File: src/rtl/branch_sequencer_pkg.sv
// Shared definitions for the fetch PC sequencer: branch opcodes, FSM states, counter width.
package branch_sequencer_pkg;

  localparam int COUNT_W = 16;
  localparam int OPC_W   = 6;

  localparam logic [OPC_W-1:0] OP_BEQ  = 6'b001000;
  localparam logic [OPC_W-1:0] OP_BNE  = 6'b001001;
  localparam logic [OPC_W-1:0] OP_BGT  = 6'b001010;
  localparam logic [OPC_W-1:0] OP_BGTE = 6'b001011;
  localparam logic [OPC_W-1:0] OP_BLE  = 6'b001100;
  localparam logic [OPC_W-1:0] OP_BLEQ = 6'b001101;

  typedef enum logic [1:0] {
    ST_RUN      = 2'd0,
    ST_RESOLVE  = 2'd1,
    ST_REDIRECT = 2'd2,
    ST_HALTED   = 2'd3
  } state_t;

  function automatic logic is_branch(input logic [OPC_W-1:0] op);
    return op inside {OP_BEQ, OP_BNE, OP_BGT, OP_BGTE, OP_BLE, OP_BLEQ};
  endfunction

endpackage

File: src/rtl/branch_sequencer_cond.sv
// Combinational branch condition: signed 32-bit compare selected by opcode.
// Non-branch opcodes always report not-taken.
module branch_cond
  import branch_sequencer_pkg::*;
(
  input  logic [OPC_W-1:0]   i_opcode,
  input  logic signed [31:0] i_rs,
  input  logic signed [31:0] i_rt,
  output logic               o_taken
);

  always_comb begin
    o_taken = 1'b0;
    case (i_opcode)
      OP_BEQ:  o_taken = (i_rs == i_rt);
      OP_BNE:  o_taken = (i_rs != i_rt);
      OP_BGT:  o_taken = (i_rs >  i_rt);
      OP_BGTE: o_taken = (i_rs >= i_rt);
      OP_BLE:  o_taken = (i_rs <  i_rt);
      OP_BLEQ: o_taken = (i_rs <= i_rt);
      default: o_taken = 1'b0;
    endcase
  end

endmodule

File: src/rtl/branch_sequencer.sv
// Fetch PC sequencer: stalls fetch one cycle per branch, redirects and flushes on taken.
// Control outputs decode only registered state; counters saturate at all-ones.
module branch_sequencer
  import branch_sequencer_pkg::*;
#(
  parameter int                   ADDRESS_WIDTH = 6,
  parameter logic [ADDRESS_WIDTH:0] RESET_PC    = '0
)
(
  input  logic                     clk,
  input  logic                     rst_n,
  input  logic                     dec_valid,
  input  logic [OPC_W-1:0]         dec_opcode,
  input  logic [15:0]              dec_imm,
  input  logic [ADDRESS_WIDTH:0]   dec_pc,
  input  logic signed [31:0]       rs_val,
  input  logic signed [31:0]       rt_val,
  input  logic                     fetch_ready,
  input  logic                     halt_req,
  output logic [ADDRESS_WIDTH:0]   pc,
  output logic                     fetch_en,
  output logic                     stall,
  output logic                     flush,
  output logic [COUNT_W-1:0]       br_count,
  output logic [COUNT_W-1:0]       taken_count
);

  localparam int PCW = ADDRESS_WIDTH + 1;

  state_t                r_state;
  state_t                w_state_nxt;

  logic [PCW-1:0]        r_pc;
  logic [OPC_W-1:0]      r_br_opcode;
  logic [15:0]           r_br_imm;
  logic [PCW-1:0]        r_br_pc;
  logic signed [31:0]    r_br_rs;
  logic signed [31:0]    r_br_rt;
  logic [COUNT_W-1:0]    r_br_count;
  logic [COUNT_W-1:0]    r_taken_count;

  logic                  w_dec_branch;
  logic                  w_taken;
  logic [PCW-1:0]        w_imm_pc;
  logic [PCW-1:0]        w_target;
  logic [PCW-1:0]        w_seq_pc;

  assign w_dec_branch = dec_valid && is_branch(dec_opcode);

  branch_cond u_branch_cond (
    .i_opcode (r_br_opcode),
    .i_rs     (r_br_rs),
    .i_rt     (r_br_rt),
    .o_taken  (w_taken)
  );

  // Size cast of a signed operand sign-extends or truncates; both wrap modulo 2^PCW.
  assign w_imm_pc = PCW'($signed(r_br_imm));
  assign w_target = r_br_pc + w_imm_pc;
  assign w_seq_pc = r_br_pc + PCW'(1);

  always_ff @(posedge clk or negedge rst_n) begin
    if (!rst_n) begin
      r_state <= ST_RUN;
    end else begin
      r_state <= w_state_nxt;
    end
  end

  always_comb begin
    w_state_nxt = r_state;
    fetch_en    = 1'b0;
    stall       = 1'b1;
    flush       = 1'b0;
    case (r_state)
      ST_RUN: begin
        fetch_en = 1'b1;
        stall    = 1'b0;
        if (w_dec_branch) begin
          w_state_nxt = ST_RESOLVE;
        end else if (halt_req) begin
          w_state_nxt = ST_HALTED;
        end
      end
      ST_RESOLVE: begin
        w_state_nxt = w_taken ? ST_REDIRECT : ST_RUN;
      end
      ST_REDIRECT: begin
        flush       = 1'b1;
        w_state_nxt = ST_RUN;
      end
      ST_HALTED: begin
        if (!halt_req) begin
          w_state_nxt = ST_RUN;
        end
      end
      default: begin
        w_state_nxt = ST_RUN;
      end
    endcase
  end

  always_ff @(posedge clk or negedge rst_n) begin
    if (!rst_n) begin
      r_pc          <= RESET_PC;
      r_br_opcode   <= '0;
      r_br_imm      <= '0;
      r_br_pc       <= '0;
      r_br_rs       <= '0;
      r_br_rt       <= '0;
      r_br_count    <= '0;
      r_taken_count <= '0;
    end else begin
      case (r_state)
        ST_RUN: begin
          if (fetch_ready) begin
            r_pc <= r_pc + PCW'(1);
          end
          // Operands are captured so decode may change freely while we resolve.
          if (w_dec_branch) begin
            r_br_opcode <= dec_opcode;
            r_br_imm    <= dec_imm;
            r_br_pc     <= dec_pc;
            r_br_rs     <= rs_val;
            r_br_rt     <= rt_val;
          end
        end
        ST_RESOLVE: begin
          r_pc <= w_taken ? w_target : w_seq_pc;
          if (r_br_count != '1) begin
            r_br_count <= r_br_count + COUNT_W'(1);
          end
          if (w_taken && (r_taken_count != '1)) begin
            r_taken_count <= r_taken_count + COUNT_W'(1);
          end
        end
        default: begin
        end
      endcase
    end
  end

  assign pc          = r_pc;
  assign br_count    = r_br_count;
  assign taken_count = r_taken_count;

endmodule
File: config.mk
export PLATFORM = asap7
export DESIGN_NAME = branch_sequencer
export DESIGN_NICKNAME = d
export VERILOG_FILES = /design/src/rtl/branch_sequencer_pkg.sv /design/src/rtl/branch_sequencer_cond.sv /design/src/rtl/branch_sequencer.sv
export SDC_FILE = /design/constraint.sdc
export NUM_CORES = 1
export LEC_CHECK = 0
export BUFFER_PORTS_ARGS = -buffer_cell BUFx2_ASAP7_75t_R
export CORE_MARGIN = 1
export CORE_UTILIZATION = 25
export CORNER = WC
export DETAILED_ROUTE_END_ITERATION = 7
export GPL_ROUTABILITY_DRIVEN = 0
export HOLD_SLACK_MARGIN = 10.0
export REMOVE_ABC_BUFFERS = 1
export SLEW_MARGIN = 25
export SYNTH_ARGS = -nofsm -noshare
export SYNTH_HDL_FRONTEND = slang
export SYNTH_SLANG_ARGS = --single-unit
File: constraint.sdc
# times in ps, capacitances in fF
create_clock -name clk -period 1535 [get_ports clk]
set_input_delay 383.75 -clock clk [delete_from_list [all_inputs] [get_ports clk]]
set_output_delay 383.75 -clock clk [all_outputs]
set_load 2 [all_outputs]
==> impl_metrics.py <==
metrics = {
    "placed_design": {
        "hpwl_um": 1495,
        "placedInstanceArea_um2": 117.7,
        "io_buffers": 130,
    },
    "critical_path": {
        "worst-endpoint-arrival_ps": 1002,
        "timing.critical_path.from_type": "flop",
        "critPathRequiredTime_ps": 1652,
        "r2r_setup_slack_ps": 649,
        "crit-reg2reg-capture": "pc[6]",
        "critical-path-max-stage-delay_ps": 113,
        "timing.critical_path.from": "r_br_rs[29]",
        "worst-setup-path-type": "reg -> reg",
        "crit_path_max_fanout": 14,
        "crit_path_top_delay_cell": "DFFASRHQNx1",
        "critPathMostFrequentCell": "OA211x2",
        "path_cells": "XNOR2x1 -> AND4x2 -> AND5x2 -> AND3x4 -> OA211x2 -> OR4x1 -> AO21x2 -> AO21x2 -> OR2x2 -> AO221x2 -> OA211x2 -> OR4x1 -> OA21x2 -> OA211x2",
        "rr_worst_depth": 14,
        "endpoint_kind": "flop",
        "regToRegStartpoint": "r_br_rs[29]",
    },
    "power": {
        "fin_total_pwr_mw": 0.4135,
        "peakVddDrop_v": 0.0008643,
        "power.density_cell_area_nw_per_um2": 3335,
        "power_leakage_nw": 1178,
    },
    "logic_synthesis": {
        "syn_area_per_cell_um2": 0.1473,
        "synth_largest_area_cell": "DFFASRHQNx1",
        "synth.top_cells.by_area": "DFFASRHQNx1, AO21x1, NOR2x1",
        "top_cell_type_s_share_of_synthesized_area_pct": 47.36,
        "synth-warning-count": 1,
        "ys_ff_latch": 125,
        "synth_area_um2": 100.0,
        "synth_cells": 679,
        "synthDistinctLibCells": 42,
        "synth_seq_area_share_pct": 47.36,
    },
    "clock_network": {
        "clkTransAtPathRegs_ps": 23,
        "source_to_sink_clock_delay_at_the_later_pin_of_the_worst_skew_pair_ps": 130,
        "tritoncts_clock_tree": "built",
        "cts_root_buf": "BUFx4",
        "tritoncts_num_sinks": 125,
        "cts_htree_levels": 4,
        "clockBufferDepth": 2,
        "post_cts.repair.setup_buffers": 0,
        "cts-resized-gates": 0,
        "cts_made_buffers": 17,
        "cts_hold_buffers": 0,
    },
    "final_layout": {
        "final_cell_area_um2": 124.0,
        "nFillCells": 1895,
        "antenna-diode-count": 0,
        "proportion_of_layout_cells_with_a_drive_suffix_above_1_pct": 31.22,
        "area_growth_syn_to_layout_pct": 23.91,
        "layout.nets": 1030,
    },
    "timing": {
        "report.final.hold_viol_count": 0,
        "timing.final.setup_violations": 0,
        "number_of_pins_exceeding_their_max_slew_limit_in_the_final_report": 0,
        "period_share_pct": 57.70,
        "rsz0062_at_grt": "no",
        "timing_worst_slew_pin_value_ps": 211.4,
        "min_period_ps": 885.7,
        "max_slew_margin_pct": 33.93,
        "fin_skew_ps": 8.610,
        "timing.setup.tns_ps": 0,
        "maxClockFrequency_mhz": 1129,
    },
    "route": {
        "wl_m3_um": 909,
        "route.detailed.drc": 0,
        "wl_um": 2007,
        "drt-pass1-iter-count": 3,
        "detail_route.vias_per_cell": 6.120,
        "route.m4.wl_um": 153,
        "wl_per_cell_um": 1.840,
        "antenna_left": 0,
        "first_iter_violations": 107,
        "detailroute.via_count": 6677,
        "m2_wirelength_um": 800,
    },
    "floorplanning": {
        "initial_core_util_pct": 25.47,
        "core_region_um2": 392.7,
        "fp.dieH_um": 22.00,
        "die_area_um2": 484.2,
        "placement_rows": 73,
        "floorplan.die.width_um": 22.00,
        "top_level_i_o_count": 140,
    },
    "hold_path": {
        "worstHoldStart": "br_count[15]",
        "min_delay_worst_endpoint": "br_count[15]",
        "hold_class": "reg -> reg",
        "holdPathStages": 1,
    },
    "run_status": {
        "status": "completed",
    },
    "job": {
        "max_cap_violation_count": 0,
    },
    "global_route": {
        "grtUsageTotal_pct": 5.305,
        "grt_pass1_vias": 6515,
        "grt_start_max_net_pins": 81,
        "grt_first_pass_wirelength_um": 3241,
        "grt_overflow_total": 0,
    },
}
state kept, by name, summed over array words and instances (netlist names):
name and cells:
r_br_opcode 6, r_br_pc 7, pc 7, r_br_rs 32
taken_count 16, br_count 16, r_br_rt 32, r_br_imm 7
r_state 2
power breakdown:
group / total [mW] / switching, mW / internal [mW]
combinational: 0.178 / 0.0709 / 0.106
clock: 0.0777 / 0.0356 / 0.0420
sequential: 0.158 / 0.0405 / 0.117
cells in the mapped netlist:
library cell,instances
OR5x1,3
BUFx2,25
AND4x2,1
AND3x2,2
NAND2x1,9
AND2x2,22
AO221x2,1
AO21x1,102
OAI22x1,2
OR3x1,23
OA211x2,14
OR2x2,14
AOI211x1,1
AND4x1,8
OA221x2,2
INVx2,2
NAND3x1,2
OR4x1,13
OAI21x1,13
AOI22x1,6
XNOR2x2,44
XOR2x1,1
XNOR2x1,8
AO221x1,3
OA222x2,1
NOR3x1,4
INVx1,88
OA22x2,3
AOI21x1,8
AND5x2,1
OA21x2,13
AND3x1,3
TIEHIx1,1
MAJx2,2
AND3x4,1
BUFx6f,1
AO21x2,2
AO22x1,9
DFFASRHQNx1,125
XOR2x2,2
AND5x1,1
NOR2x1,93
layer usage:
| metal | GRT usage, % | up-vias | share of wire (%) |
|---|---|---|---|
| M7 | 0 | - | 0 |
| M4 | 2.061 | 102 | 7.6 |
| M2 | 11.45 | 3659 | 40 |
| M6 | 0 | 0 | 0 |
| M3 | 9.667 | 293 | 45 |
| M5 | 3.121 | 0 | 7.1 |
| M1 | - | 2623 | - |
cells in the final DEF, fill, tap and decap left out, drive strengths merged, types with 4 or more instances in the layout:
cell | Yosys | routed
OA21 | 13 | 13
OA211 | 14 | 14
AOI21 | 8 | 8
XNOR2 | 52 | 52
AND4 | 9 | 9
OR3 | 23 | 23
NOR2 | 93 | 93
NAND2 | 9 | 9
AO22 | 9 | 9
AO21 | 104 | 104
OR2 | 14 | 14
BUF | 26 | 154
AO221 | 4 | 4
AND3 | 6 | 6
TIEHI | 1 | 125
OAI21 | 13 | 13
OR4 | 13 | 13
AOI22 | 6 | 6
AND2 | 22 | 22
DFFASRHQN | 125 | 125
NOR3 | 4 | 4
INV | 90 | 102
layout make-up:
type	instances	area, µm²	share of cell area [%]
clock buffer	18	3.543	2.858
timing repair buffer	136	10.89	8.785
tap	146	4.257	3.434
inverter	90	3.966	3.199
tie	125	5.468	4.410
multi-input combinational	437	46.69	37.66
clock inverter	14	1.779	1.435
sequential	125	47.39	38.22
worst max-delay path by stage:
stage / cells after the start / end
after global placement: 14 / pc[6]
final: 14 / pc[6]
after global routing: 14 / pc[6]
after floorplan: 5 / r_br_imm[0]
after CTS: 14 / pc[6]
after detailed placement: 14 / pc[6]
cell families (layout without fill, tap and decap cells):
group	Yosys count	in the layout	share of synthesized area, %
adders and majority gates	2	2	0.2623
buffers and inverters	116	258	5.931
AOI/OAI and AO/OA	180	180	18.73
other	1	125	0.04372
and+or+nand+nor	200	200	18.73
DFF	125	125	47.36
xor gates and xnor gates	55	55	8.948
through the flow:
stage / hold WS, ps / cells / utilization (%) / setup slack, ps
global route: 91.76 / 1091 / 31.57 / 619.3
global placement: 87.52 / 1056 / 29.97 / 653.9
finish: 86.59 / 1091 / 31.57 / 649.3
floorplan: 82.30 / 777 / - / 484.0
CTS: 88.08 / 1088 / 31.32 / 641.9
detailed placement: 88.14 / 1056 / 29.97 / 650.6
critical path: cells and delay by family (launching register included):
kind / cells / cell delay [ps]
xor gates and xnor gates: 1 / 46
DFF: 1 / 113
AOI/OAI and AO/OA: 7 / 403
and+or+nand+nor: 6 / 304
Power figures use the tool's default switching activity.
